===== src/rtl/mesh_pkg.sv =====
// rtl/mesh_pkg.sv - shared encodings and helpers for the ADPLL mesh sequencer
package mesh_pkg;

    typedef enum logic [2:0] {
        ST_IDLE   = 3'd0,
        ST_CONFIG = 3'd1,
        ST_RAMP   = 3'd2,
        ST_LOCKED = 3'd3,
        ST_FAULT  = 3'd4
    } state_e;

    localparam logic [1:0] MODE_PLL = 2'b00;
    localparam logic [1:0] MODE_UNI = 2'b01;
    localparam logic [1:0] MODE_BI  = 2'b10;

    localparam logic [1:0] REF_EXT  = 2'd0;
    localparam logic [1:0] REF_NBR  = 2'd1;
    localparam logic [1:0] REF_LOOP = 2'd2;

    // Field index inside a node's {left,above,right,below} weight word
    localparam int W_LEFT  = 3;
    localparam int W_ABOVE = 2;
    localparam int W_RIGHT = 1;
    localparam int W_BELOW = 0;

    // Bits needed to hold the values 0 .. value-1 (at least one bit)
    function automatic int clog2(input int value);
        int bits;
        bits = 1;
        for (int i = 1; i < 32; i++) begin
            if ((1 << bits) < value) begin
                bits = i + 1;
            end
        end
        return bits;
    endfunction

    // Code 11 is reserved and behaves like the plain PLL mode
    function automatic logic is_pll(input logic [1:0] mode);
        return !((mode == MODE_UNI) || (mode == MODE_BI));
    endfunction

endpackage


===== src/rtl/node_lock_det.sv =====
// rtl/node_lock_det.sv - per-node consecutive in-threshold lock counter
module node_lock_det
    import mesh_pkg::*;
#(
    parameter int PDET_WIDTH  = 5,
    parameter int LOCK_THRESH = 2,
    parameter int LOCK_CYCLES = 1024
) (
    input  logic                  clk_i,
    input  logic                  rst_n_i,
    input  logic                  run_i,
    input  logic [PDET_WIDTH-1:0] error_mag_i,
    output logic                  locked_o
);

    localparam int               CNT_W   = clog2(LOCK_CYCLES + 1);
    localparam logic [CNT_W-1:0] CNT_MAX = CNT_W'(LOCK_CYCLES);

    logic [CNT_W-1:0] cnt_q, cnt_d;
    logic             locked_q, locked_d;

    // Count consecutive good samples; any bad or idle sample restarts the run
    always_comb begin
        cnt_d = '0;
        if (run_i && (error_mag_i <= PDET_WIDTH'(LOCK_THRESH))) begin
            cnt_d = (cnt_q == CNT_MAX) ? cnt_q : cnt_q + 1'b1;
        end
        locked_d = (cnt_d == CNT_MAX);
    end

    // Counter and lock flag registers
    always_ff @(posedge clk_i) begin
        if (!rst_n_i) begin
            cnt_q    <= '0;
            locked_q <= 1'b0;
        end else begin
            cnt_q    <= cnt_d;
            locked_q <= locked_d;
        end
    end

    assign locked_o = locked_q;

endmodule


===== src/rtl/adpll_mesh_seq.sv =====
// rtl/adpll_mesh_seq.sv - ROWSxCOLS ADPLL mesh bring-up sequencer with weights and gains
module adpll_mesh_seq
    import mesh_pkg::*;
#(
    parameter int ROWS           = 2,
    parameter int COLS           = 2,
    parameter int PDET_WIDTH     = 5,
    parameter int WEIGHT_WIDTH   = 4,
    parameter int GAIN_WIDTH     = 4,
    parameter int LOCK_THRESH    = 2,
    parameter int LOCK_CYCLES    = 1024,
    parameter int TIMEOUT_CYCLES = 65535
) (
    input  logic                                 fpga_clk_i,
    input  logic                                 rst_n_i,
    input  logic                                 enable_i,
    input  logic [1:0]                           mode_i,
    input  logic                                 load_gains_i,
    input  logic [GAIN_WIDTH-1:0]                kp_i,
    input  logic [GAIN_WIDTH-1:0]                ki_i,
    input  logic [ROWS*COLS*PDET_WIDTH-1:0]      error_mag_i,
    output logic [ROWS*COLS-1:0]                 node_en_o,
    output logic [ROWS*COLS*4*WEIGHT_WIDTH-1:0]  weight_o,
    output logic [ROWS*COLS*4-1:0]               ref_sel_o,
    output logic [GAIN_WIDTH-1:0]                kp_o,
    output logic [GAIN_WIDTH-1:0]                ki_o,
    output logic [ROWS*COLS-1:0]                 locked_o,
    output logic                                 all_locked_o,
    output logic                                 fault_o,
    output logic [2:0]                           state_o
);

    localparam int NODES  = ROWS * COLS;
    localparam int NW     = 4 * WEIGHT_WIDTH;
    localparam int LAST_D = ROWS + COLS - 2;
    localparam int D_W    = clog2(LAST_D + 1);
    localparam int TMO_W  = clog2(TIMEOUT_CYCLES + 1);

    state_e                  state_q, state_d;
    logic [1:0]              mode_q, mode_d;
    logic [D_W-1:0]          d_q, d_d;
    logic [TMO_W-1:0]        tmo_q, tmo_d;
    logic [NODES*NW-1:0]     weight_q, weight_d, weight_cfg;
    logic [NODES*4-1:0]      ref_sel_q, ref_sel_d, ref_sel_cfg;
    logic [GAIN_WIDTH-1:0]   kp_q, kp_d, ki_q, ki_d;
    logic [NODES-1:0]        node_en, front, locked;
    logic                    pll_q;

    assign pll_q = is_pll(mode_q);

    // Weight and reference-select tables for the mode presented during CONFIG
    always_comb begin
        int n, n_up, n_dn, up_w, dn_w;
        logic left_up, above_up;
        weight_cfg  = '0;
        ref_sel_cfg = '0;
        n = 0; n_up = 1; n_dn = 0; up_w = 0; dn_w = 0;
        left_up = 1'b0; above_up = 1'b0;
        for (int r = 0; r < ROWS; r++) begin
            for (int c = 0; c < COLS; c++) begin
                n        = r * COLS + c;
                left_up  = (r == 0) || (c > 0);
                above_up = (r > 0);
                n_up     = (left_up ? 1 : 0) + (above_up ? 1 : 0);
                n_dn     = ((c < COLS - 1) ? 1 : 0) + ((r < ROWS - 1) ? 1 : 0);
                if (is_pll(mode_i)) begin
                    weight_cfg[n*NW + W_LEFT*WEIGHT_WIDTH +: WEIGHT_WIDTH] = WEIGHT_WIDTH'(4);
                end else begin
                    // Bi-directional splits 2/2 unless the node has nobody downstream
                    if ((mode_i == MODE_BI) && (n_dn > 0)) begin
                        up_w = 2 / n_up;
                        dn_w = 2 / n_dn;
                    end else begin
                        up_w = 4 / n_up;
                        dn_w = 0;
                    end
                    if (left_up) begin
                        weight_cfg[n*NW + W_LEFT*WEIGHT_WIDTH +: WEIGHT_WIDTH] = WEIGHT_WIDTH'(up_w);
                    end
                    if (above_up) begin
                        weight_cfg[n*NW + W_ABOVE*WEIGHT_WIDTH +: WEIGHT_WIDTH] = WEIGHT_WIDTH'(up_w);
                    end
                    if (c < COLS - 1) begin
                        weight_cfg[n*NW + W_RIGHT*WEIGHT_WIDTH +: WEIGHT_WIDTH] = WEIGHT_WIDTH'(dn_w);
                    end
                    if (r < ROWS - 1) begin
                        weight_cfg[n*NW + W_BELOW*WEIGHT_WIDTH +: WEIGHT_WIDTH] = WEIGHT_WIDTH'(dn_w);
                    end
                    if (r == 0 && c == 0) begin
                        ref_sel_cfg[n*4 +: 4] = {REF_EXT, REF_LOOP};
                    end else if (r == 0) begin
                        ref_sel_cfg[n*4 +: 4] = {REF_NBR, REF_LOOP};
                    end else if (c == 0) begin
                        ref_sel_cfg[n*4 +: 4] = {REF_LOOP, REF_NBR};
                    end else begin
                        ref_sel_cfg[n*4 +: 4] = {REF_NBR, REF_NBR};
                    end
                end
            end
        end
    end

    // Enabled region (anti-diagonals up to d) and the wavefront currently being locked
    always_comb begin
        node_en = '0;
        front   = '0;
        for (int r = 0; r < ROWS; r++) begin
            for (int c = 0; c < COLS; c++) begin
                front[r*COLS+c] = pll_q || ((r + c) == int'(d_q));
                if ((state_q == ST_RAMP) || (state_q == ST_LOCKED) || (state_q == ST_FAULT)) begin
                    node_en[r*COLS+c] = pll_q || ((r + c) <= int'(d_q));
                end
            end
        end
    end

    // Sequencer next state: config latch, wavefront advance, timeout
    always_comb begin
        state_d   = state_q;
        mode_d    = mode_q;
        d_d       = d_q;
        tmo_d     = tmo_q;
        weight_d  = weight_q;
        ref_sel_d = ref_sel_q;
        if (!enable_i) begin
            state_d = ST_IDLE;
        end else begin
            case (state_q)
                ST_IDLE: state_d = ST_CONFIG;
                ST_CONFIG: begin
                    mode_d    = mode_i;
                    weight_d  = weight_cfg;
                    ref_sel_d = ref_sel_cfg;
                    d_d       = '0;
                    tmo_d     = '0;
                    state_d   = ST_RAMP;
                end
                ST_RAMP: begin
                    if (&(locked | ~front)) begin
                        if (pll_q || (int'(d_q) == LAST_D)) begin
                            state_d = ST_LOCKED;
                        end else begin
                            d_d   = d_q + 1'b1;
                            tmo_d = '0;
                        end
                    end else if (tmo_q == TMO_W'(TIMEOUT_CYCLES - 1)) begin
                        state_d = ST_FAULT;
                    end else begin
                        tmo_d = tmo_q + 1'b1;
                    end
                end
                ST_LOCKED: state_d = ST_LOCKED;
                ST_FAULT:  state_d = ST_FAULT;
                default:   state_d = ST_IDLE;
            endcase
        end
    end

    // Gain register loads whenever the pulse is seen
    always_comb begin
        kp_d = load_gains_i ? kp_i : kp_q;
        ki_d = load_gains_i ? ki_i : ki_q;
    end

    // Sequencer, configuration and gain registers
    always_ff @(posedge fpga_clk_i) begin
        if (!rst_n_i) begin
            state_q   <= ST_IDLE;
            mode_q    <= MODE_PLL;
            d_q       <= '0;
            tmo_q     <= '0;
            weight_q  <= '0;
            ref_sel_q <= '0;
            kp_q      <= GAIN_WIDTH'(1);
            ki_q      <= GAIN_WIDTH'(1);
        end else begin
            state_q   <= state_d;
            mode_q    <= mode_d;
            d_q       <= d_d;
            tmo_q     <= tmo_d;
            weight_q  <= weight_d;
            ref_sel_q <= ref_sel_d;
            kp_q      <= kp_d;
            ki_q      <= ki_d;
        end
    end

    for (genvar g = 0; g < NODES; g++) begin : g_lock
        node_lock_det #(
            .PDET_WIDTH  (PDET_WIDTH),
            .LOCK_THRESH (LOCK_THRESH),
            .LOCK_CYCLES (LOCK_CYCLES)
        ) u_lock (
            .clk_i       (fpga_clk_i),
            .rst_n_i     (rst_n_i),
            .run_i       (node_en[g] & enable_i),
            .error_mag_i (error_mag_i[g*PDET_WIDTH +: PDET_WIDTH]),
            .locked_o    (locked[g])
        );
    end

    assign node_en_o    = node_en;
    assign weight_o     = weight_q;
    assign ref_sel_o    = ref_sel_q;
    assign kp_o         = kp_q;
    assign ki_o         = ki_q;
    assign locked_o     = locked;
    assign all_locked_o = (state_q == ST_LOCKED) && (&locked);
    assign fault_o      = (state_q == ST_FAULT);
    assign state_o      = state_q;

endmodule


===== config.mk =====
export PLATFORM = asap7
export DESIGN_NAME = adpll_mesh_seq
export DESIGN_NICKNAME = d
export VERILOG_FILES = /design/src/rtl/mesh_pkg.sv /design/src/rtl/node_lock_det.sv /design/src/rtl/adpll_mesh_seq.sv
export SDC_FILE = /design/constraint.sdc
export NUM_CORES = 1
export LEC_CHECK = 0
export ABC_AREA = 1
export ABC_CLOCK_PERIOD_IN_PS = 340
export BUFFER_PORTS_ARGS = -buffer_cell BUFx2_ASAP7_75t_R
export CAP_MARGIN = 20
export CORE_UTILIZATION = 50
export CORNER = TC
export DETAILED_ROUTE_END_ITERATION = 6
export GPL_TIMING_DRIVEN = 0
export PLACE_DENSITY = 0.78
export SLEW_MARGIN = 20
export SYNTH_ARGS = -nofsm -noshare
export SYNTH_HDL_FRONTEND = slang
export SYNTH_SLANG_ARGS = --single-unit

===== constraint.sdc =====
# times in ps, capacitances in fF
create_clock -name fpga_clk_i -period 340 [get_ports fpga_clk_i]
set_input_delay 17 -clock fpga_clk_i [delete_from_list [all_inputs] [get_ports fpga_clk_i]]
set_output_delay 17 -clock fpga_clk_i [all_outputs]
set_load 3 [all_outputs]

# Yosys cells after proc, flatten, opt, wreduce, memory -nomap -nowiden
# Index checks and enable logic that the tools add are counted.
# W data, S select, Z words.
# totals
mem_bits_ro	0
memories	0
input_bits	34
mem_bits_rw	0
word_cells	120
regBits	135
latch_bits	0
out_inout_bits	101
# op_classes
mul	0
div_mod_pow	0
shift	0
n_addsub	6
n_eq_ne	26
muxes	35
magnitude_cmp	6
n_reduce_logical	26
n_bitwise	5
# ops
op	count
$eq A11 B11 Y1 const B	8
$mux W11	8
$mux W16	3
$add A11 B1 Y11 const B	4
$pmux W16 S2	1
$mux W3	9
$le A5 B2 Y1 const B	4
$add A16 B1 Y16 const B	1
$eq A16 B16 Y1 const B	1
$reduce_and A4 Y1	4
$pmux W3 S5	1
$logic_or A1 B1 Y1	10
$mux W2	5
$mux W8	1
$eq A2 B2 Y1 const B	3
$eq A3 B2 Y1 const B	2
$ne A3 B3 Y1 const B	2
$reduce_and A2 Y1	3
$logic_and A1 B1 Y1	5
$mux W5	1
$eq A2 B1 Y1 const B	2
$eq A2 B2 Y1 const A	2
$mux W1	4
$mux W4	1
17 further kinds	19

# Logic depth before layout (Yosys ltp)
# Gate-level depths: netlist (run 1).
# depth
depth_word	9
mapped_depth	12
ltp_nobuf	11

# Modules after synthesis
# Synthesis (run 1) repeated with hierarchy kept, for this count alone.
# unflattened
cells_unflattened	755
area_unflattened_um2	86.372
# modules_own_cells
mod	seq_area_each_um2	cells_each	instances	area_each_um2
adpll_mesh_seq	10.498	377	1	40.357
node_lock_det (g_lock[0].u_lock ...)	3.499	95	3	11.577
node_lock_det (g_lock[3].u_lock)	3.499	93	1	11.285

# Least setup slack after synthesis (run 1)
# No wires, ideal clock.
# synth_path
path_type	register to register
from	register state_q[2] (netlist: state_o[2])
to	register tmo_q[8]
period_less_slack_ps	328.6
setup_slack_ps	11.4
path_stages_with_launch	11
arrival_ps	309.5
setup_time_ps	19.1
t_required_ps	320.9
path_buffers	1
cell_sequence	DFFHQNx1 INVx2 OR3x2 INVx1 AO21x1 OAI21x1 BUFx6f INVx5 NAND2x2 OA21x2 NOR2x2
# synth_between
elab_chain_cells	3
elab_cells_between_ends	7
classes_between	eq/ne (4); mux (1); reduce/logical (2)
# synth_lines
item	line	source
from (decl)	adpll_mesh_seq.sv:39	state_e state_q, state_d;
from (signal assigned)	adpll_mesh_seq.sv:177	state_q <= state_d;
$eq A3 B2 Y1 or $eq A3 B1 Y1 (tied branches)	adpll_mesh_seq.sv:128	case (state_q)
$ne A3 B3 Y1 (no source line) or $reduce_bool A2 Y1 (tied branches)	-	
$reduce_and A4 Y1 (no source line)	-	
to (signal assigned)	adpll_mesh_seq.sv:180	tmo_q <= tmo_d;
to (decl)	adpll_mesh_seq.sv:42	logic [TMO_W-1:0] tmo_q, tmo_d;
# Several ways; a longest one is shown, not always the timed one.
# A chain may end at the register's enable or synchronous reset.

# Worst setup path in the final report (run 1)
# layout_path
from	register state_q[2] (netlist: state_o[2])
to	register g_lock[1].u_lock.locked_q
# layout_between
elab_chain_cells	8
elab_cells_between_ends	10
classes_between	eq/ne (4); mux (2); bitwise (1); reduce/logical (3)
# layout_lines
item	line	source
$eq A3 B2 Y1	adpll_mesh_seq.sv:110	if ((state_q == ST_RAMP) || (state_q == ST_LOCKED) || (state_q == ST_FAULT)) begin
$logic_or A1 B1 Y1	adpll_mesh_seq.sv:110	
$logic_or A1 B1 Y1 *	adpll_mesh_seq.sv:110	
$mux W1 *	adpll_mesh_seq.sv:110	
$and A1 B1 Y1 *	adpll_mesh_seq.sv:196	.run_i (node_en[g] & enable_i),
$logic_and A1 B1 Y1 *	node_lock_det.sv:25	if (run_i && (error_mag_i <= PDET_WIDTH'(LOCK_THRESH))) begin
$mux W11 *	node_lock_det.sv:25	
$eq A11 B11 Y1 *	node_lock_det.sv:28	locked_d = (cnt_d == CNT_MAX);
to (signal assigned)	node_lock_det.sv:38	locked_q <= locked_d;
to (decl)	node_lock_det.sv:20	logic locked_q, locked_d;
# Every way passes the cells marked *; elsewhere a longest branch is shown, timed or not.

==> results of run 1 <==
[path summary, 6_finish.rpt]
check / depth (start not counted) / endpoint / slack [ps] / start
worst max register to register: 9 / g_lock[1].u_lock.locked_o / 7 / state_o[2]
worst min-delay path: 5 / mode_q[0] / 7 / mode_i[0]
worst min register to register: 1 / mode_q[0] / 55 / mode_q[0]
worst max-delay path: 9 / g_lock[1].u_lock.locked_o / 7 / state_o[2]
[final cells by class]
class	count	area share (%)
clock buffer	12	1.42
clock inverter	3	0.268
buffer	92	7.48
timing repair buffer	110	8.88
tap	90	2.84
tie	59	2.79
sequential	84	26.5
inverter	91	4.48
multi-input combinational	397	45.3
[timing repair]
item,in CTS,in global routing
pin swaps,1,2
endpoints found under the setup margin,2,16
cloned,0,1
hold endpoints to repair,15,0
setup buffers,1,8
hold buffers,28,0
resized for setup,0,4
[critical path: cells and delay by family (launching register included)]
family | cells | cell delay, ps
simple gates | 7 | 172
flops | 1 | 80
buf+inv | 1 | 34
compound gates | 1 | 28
[sequential cells by signal, summed over array words and instances (netlist names)]
name	flops
g_lock.u_lock.cnt_q	44
ki_o	4
weight_o	4
d_q	2
state_o	3
kp_o	4
tmo_q	16
ref_sel_o	1
g_lock.u_lock.locked_o	4
mode_q	2
[synthesized netlist by cell type (10+ instances only)]
library cell,count
AO21x1,28
NOR2x1,72
DFFHQNx1,84
AOI21x1,24
OA21x2,19
OAI21x1,22
OR3x1,13
NAND2x1,70
AND2x2,28
BUFx2,88
NAND3x1,13
XOR2x2,20
NOR3x1,13
AND3x1,23
INVx1,85
AND4x1,10
[routing by layer]
metal / routed length [um] / global-route usage [%] / part of all wire, % / vias to the layer above
M7: 0 / 0 / 0 / -
M6: 0 / 0 / 0 / 0
M5: 75 / 3.58 / 5.2 / 0
M4: 94 / 2.57 / 6.6 / 100
M3: 757 / 18.6 / 53 / 261
M2: 501 / 16.0 / 35 / 2876
M1: - / - / - / 2330
[cell families after synthesis]
group | Yosys count | synth area share (%)
buf+inv | 183 | 14.3
xor+xnor | 24 | 4.98
flops | 84 | 31.7
other cells | 1 | 0.0566
simple gates | 271 | 34.9
compound gates | 101 | 14.1
[power by group]
group	internal, mW	leakage [nW]	total, mW	switching, mW
sequential	0.295	18.5	0.297	0.00213
clock	0.0725	1.87	0.174	0.102
combinational	0.0442	68.0	0.101	0.0569
total	0.412	88.4	0.573	0.161
==> impl_metrics.yaml, run 1 <==
global_routing:
  first_global_vias: 5463
  grt_max_degree: 14
  gr-total-overflow: 0
  grt_pass1_wl_mm: 2.33
  grt.total_usage_pct: 8.40
floorplanning:
  rows: 45
  fp.dieArea_um2: 208
  ios: 135
  core_area_um2: 150
  die_y_um: 14.4
  initial_core_util_pct: 51.4
  die_x_um: 14.4
setup_path:
  crit_slowest_cell: "DFFHQNx2"
  max_stage_delay_ps: 80
  crit_path_end_kind: "flip-flop"
  cp.arrival_ps: 385
  crit_chain: "NAND2x2, OAI21x1, NAND3x1, NOR2x2, BUFx4f, AND3x1, NOR2x1, NAND3x1, NOR3x1"
  crit_required_ps: 392
  criticalPathCategory: "flip-flop to flip-flop"
  cp_max_fo: 10
  cpMostUsedCell: "NAND3x1"
  cp-start-kind: "flip-flop"
routing:
  vias_per_cell: 5.93
  drt_iter0_drc: 59
  dr.pass1.iters: 5
  wirelength_mm: 1.43
  drtAntennaViolNets: 0
  num_vias: 5567
  detail_route.wl_per_cell_um: 1.52
  drcViolationCount: 0
power_and_ir_drop:
  finalPower_mw: 0.573
  vdd_drop_max_v: 0.00230
  power.density_nw_per_um2: 6200
  power_leakage_nw: 88.4
placement:
  dp_slack_ps: -3.55
  gp_congestion: 0.539
  dpl-instance-area_um2: 87.7
  dp_hpwl_mm: 1.12
  placement.io_buffers: 73
  dp.cells: 885
sta:
  layout_setup_ws_ps: 7.22
  fin_tns_setup_ps: 0
  skew_ps: 5.03
  rsz0062_at_grt: "true"
  post-route-period-util_pct: 97.9
  clock.fmax_ghz: 3.00
  finalMaxSlewViolations: 0
  fin_worst_hold_slack_ps: 6.81
  period_needed_ps: 333
  relSlewSlack_pct: 75.7
  setup_violations: 0
  hold_viol: 0
  tightest_slew_ps: 77.8
cells_and_area:
  finalNetCount: 878
  multiInputGateArea_um2: 41.9
  filler_cell_count: 795
  synthToLayoutAreaGrowth_pct: 19.6
  mostFrequentLayoutCells: "BUFx2 (190), INVx1 (85), DFFHQNx1 (83), NOR2x1 (71), NAND2x1 (70)"
  seqCellArea_um2: 24.5
  final_common_cell: "BUFx2"
  fin_area_um2: 92.4
  drive_gt1_share_pct: 38.3
  diodes: 0
  utilization_pct: 61.5
  layout.cells.non_filler: 938
yosys:
  yosysUniqueCellTypes: 35
  synth_area_leaders: "DFFHQNx1 (32%), BUFx2 (8.3%), NOR2x1 (8.2%)"
  synth_top_cell_by_area: "DFFHQNx1"
  synthFlopType: "DFFHQNx1"
  ys_seq_area_share_pct: 31.7
  ys_warn_count: 1
  syn_area_per_cell_um2: 0.116
  synthArstFlopShare_pct: 0
  synthCells: 664
  synth-seq-cells: 84
  synth_top_cell_area_share_pct: 31.7
  syn_area_um2: 77.2
outcome:
  status: "finished, final reports clean"
cts:
  cts.sinks: 84
  htreeDepth: 3
  cts_inserted_buffers: 9
  clkLatencyLatePin_ps: 65
  path_clk_slew_ps: 27
  cts_tree: "built"
  cts_root_buf: "BUFx4"
  clk_path_buf_depth: 2
worst_hold_path:
  hp-class: "primary input to flip-flop"
flow_run:
  max_cap_violations: 0
Power figures use the tool's default switching activity.
==> run 2, diff against run 1 <==
--- a/config.mk
+++ b/config.mk
@@ -5,7 +5,6 @@
 export SDC_FILE = /design/constraint.sdc
 export NUM_CORES = 1
 export LEC_CHECK = 0
-export ABC_AREA = 1
 export ABC_CLOCK_PERIOD_IN_PS = 340
 export BUFFER_PORTS_ARGS = -buffer_cell BUFx2_ASAP7_75t_R
 export CAP_MARGIN = 20
@@ -13,7 +12,7 @@
 export CORNER = TC
 export DETAILED_ROUTE_END_ITERATION = 6
 export GPL_TIMING_DRIVEN = 0
-export PLACE_DENSITY = 0.78
+export PLACE_DENSITY = 0.8
 export SLEW_MARGIN = 20
 export SYNTH_ARGS = -nofsm -noshare
 export SYNTH_HDL_FRONTEND = slang
==> run 2 against run 1 <==
  * Via count is 10% lower
  * Synthesized cell count is 17% lower
  * Cell count is 13% lower
  * Combinational power is 17% lower
  * Design area is 11% lower
  * Wire length is 14% lower
  * Sequential power hardly changed
  * Total power is 6.5% lower
  * Core utilization is 0.96 points higher
  * Non-clock buffer count is 5 higher
  * Die area is 11% lower
  * Flip-flop and latch count stayed put
  * Largest cell class unchanged
==> impl_metrics.yaml, run 2 <==
routing:
  detail_route.wl_per_cell_um: 1.50
  drt_iter0_drc: 111
  drcViolationCount: 0
  wirelength_mm: 1.23
  num_vias: 5004
  dr.pass1.iters: 3
  vias_per_cell: 6.12
  drtAntennaViolNets: 0
floorplanning:
  ios: 135
  die_x_um: 13.6
  initial_core_util_pct: 51.3
  rows: 42
  fp.dieArea_um2: 185
  die_y_um: 13.6
  core_area_um2: 131
cells_and_area:
  final_common_cell: "BUFx2"
  top_register: "g_lock.u_lock.cnt_q"
  synthToLayoutAreaGrowth_pct: 21.8
  mostFrequentLayoutCells: "BUFx2 (196), DFFHQNx1 (84), TIELOx1 (59), AND3x1 (53), INVx1 (49)"
  drive_gt1_share_pct: 44.3
  utilization_pct: 62.5
  diodes: 0
  largestRegisters: "g_lock.u_lock.cnt_q: 44 flops, tmo_q: 16 flops"
  layout.cells.non_filler: 818
  fin_area_um2: 81.9
  filler_cell_count: 698
  largest_register_ffs: 44
  finalNetCount: 764
yosys:
  synthTopCellsByCount: "BUFx2 (93), DFFHQNx1 (84), AND3x1 (53), INVx1 (49), NAND2x1 (33)"
  synth_top_cell_by_area: "DFFHQNx1"
  synth_area_leaders: "DFFHQNx1 (36%), BUFx2 (10%), AND3x1 (6.9%)"
  synthArstFlopShare_pct: 0
  syn_area_um2: 67.2
  syn_area_per_cell_um2: 0.122
  yosysUniqueCellTypes: 32
  synth-seq-cells: 84
  synth.most_common_cell: "BUFx2"
  synth_top_cell_area_share_pct: 36.4
  ys_warn_count: 1
  ys_seq_area_share_pct: 36.4
  synthFlopType: "DFFHQNx1"
  synthCells: 550
global_routing:
  grt_pass1_wl_mm: 1.99
  first_global_vias: 4803
  grt.total_usage_pct: 8.25
  gr-total-overflow: 0
  grt_max_degree: 13
sta:
  setup_violations: 0
  period_needed_ps: 333
  rsz0062_at_grt: "false"
  finalMaxSlewViolations: 0
  relSlewSlack_pct: 72.2
  post-route-period-util_pct: 97.8
  hold_viol: 0
  tightest_slew_ps: 88.9
  skew_ps: 4.39
  clock.fmax_ghz: 3.01
setup_path:
  crit_path_end_kind: "flip-flop"
  cp-start-kind: "flip-flop"
  criticalPathCategory: "flip-flop to flip-flop"
  reg2reg_depth: 6
  cp.arrival_ps: 384
  r2r-end: "state_o[0]"
  rrSetupSlack_ps: 7
  cp_max_fo: 6
  crit_required_ps: 392
  reg2reg_from: "tmo_q[3]"
power_and_ir_drop:
  power_leakage_nw: 82.0
  vdd_drop_max_v: 0.00218
  power.density_nw_per_um2: 6540
worst_hold_path:
  hold_start: "mode_i[0]"
  hp-class: "primary input to flip-flop"
  min_path_cells: 3
  min_to: "mode_q[0]"
placement:
  placement.io_buffers: 75
  dp.cells: 767
  dp_hpwl_um: 942
  gp_congestion: 0.541
  dpl-instance-area_um2: 77.7
cts:
  cts_inserted_buffers: 9
  htreeDepth: 3
  clk_path_buf_depth: 2
  cts_tree: "built"
  cts.sinks: 84
  cts_root_buf: "BUFx4"
  clkLatencyLatePin_ps: 64
  path_clk_slew_ps: 25
outcome:
  status: "finished, final reports clean"
flow_run:
  max_cap_violations: 0
-- run 2: changes by cell type in the layout (fill, tap and decap cells not counted), sizes merged, moves of 11 or more --
cell | previous run | this run
AND3 | 23 | 53
AO21 | 28 | 17
INV | 94 | 52
NAND2 | 78 | 33
NOR2 | 77 | 12
NOR3 | 13 | 2
OA211 | 4 | 18
-- run 2: critical path, stage by stage, from the launching register on --
cell	delay (ps)
DFFHQNx1	60
OR5x1	59
OR3x2	50
OR4x1	50
OR3x1	38
NAND3x1	27
AND4x1	34
-- run 2: power breakdown --
part	leakage [nW]	switching (mW)	total (mW)	internal, mW
Clock	1.50	0.0923	0.154	0.0615
Sequential	18.4	0.00308	0.298	0.295
Combinational	62.1	0.0456	0.0835	0.0378
-- run 2: what timing repair did --
item,4_1_cts,5_1_grt
setup buffers,7,5
hold buffers,24,0
pin swaps,2,2
hold endpoints to repair,18,0
endpoints found under the setup margin,4,3
cloned,0,0
resized for setup,1,0
-- run 2: through the flow --
stage | setup WS, ps | hold WS, ps | setup TNS, ps | power, mW
2_1_floorplan | 4.11 | 19.1 | 0 | 0.371
3_3_place_gp | -8.71 | 45.3 | -26.7 | 0.389
3_5_place_dp | -9.99 | 45.2 | -36.6 | 0.389
4_1_cts | 1.13 | 3.11 | 0 | 0.538
5_1_grt | 0.400 | 1.26 | 0 | 0.551
6_report | 7.40 | 5.38 | 0 | 0.536
-- run 2: layout make-up --
type,count,area (um2),share of cell area (%)
Buffer,96,7.04,8.60
Clock buffer,13,1.21,1.48
Clock inverter,2,0.146,0.178
Inverter,50,2.20,2.69
Multi-Input combinational cell,319,33.5,40.9
Sequential cell,84,24.5,29.9
Tap cell,84,2.45,2.99
Tie cell,59,2.58,3.15
Timing Repair Buffer,111,8.27,10.1
-- run 2: metal layers --
| metal | track usage [%] | routed length [um] | vias up |
|---|---|---|---|
| M1 | - | - | 2091 |
| M2 | 16.4 | 443 | 2559 |
| M3 | 16.8 | 589 | 260 |
| M4 | 2.94 | 105 | 92 |
| M5 | 4.23 | 83 | 2 |
| M6 | 0 | 2 | 0 |
| M7 | 0 | 0 | - |
-- run 2: worst max path at each step --
| stage | slack [ps] | depth (start not counted) | end | from |
|---|---|---|---|---|
| final | 7 | 6 | state_o[0] | tmo_q[3] |
| after CTS | 1 | 6 | g_lock[2].u_lock.locked_o | g_lock[2].u_lock.cnt_q[1] |
| after global routing | 0.4 | 6 | state_o[2] | tmo_q[2] |
| after global placement | -9 | 6 | state_o[0] | tmo_q[1] |
| after detailed placement | -10 | 6 | state_o[0] | tmo_q[1] |
| after floorplan | 4 | 6 | g_lock[1].u_lock.locked_o | g_lock[1].u_lock.cnt_q[1] |
-- run 2: cell families (layout without fill, tap and decap cells) --
| kind of cell | Yosys count | in the layout | share of synthesized area [%] |
|---|---|---|---|
| AOI/OAI and AO/OA | 96 | 96 | 16.2 |
| xor gates and xnor gates | 27 | 27 | 6.44 |
| buffers and inverters | 146 | 272 | 13.7 |
| DFF | 84 | 84 | 36.4 |
| other | 1 | 59 | 0.0651 |
| and+or+nand+nor | 196 | 196 | 27.1 |
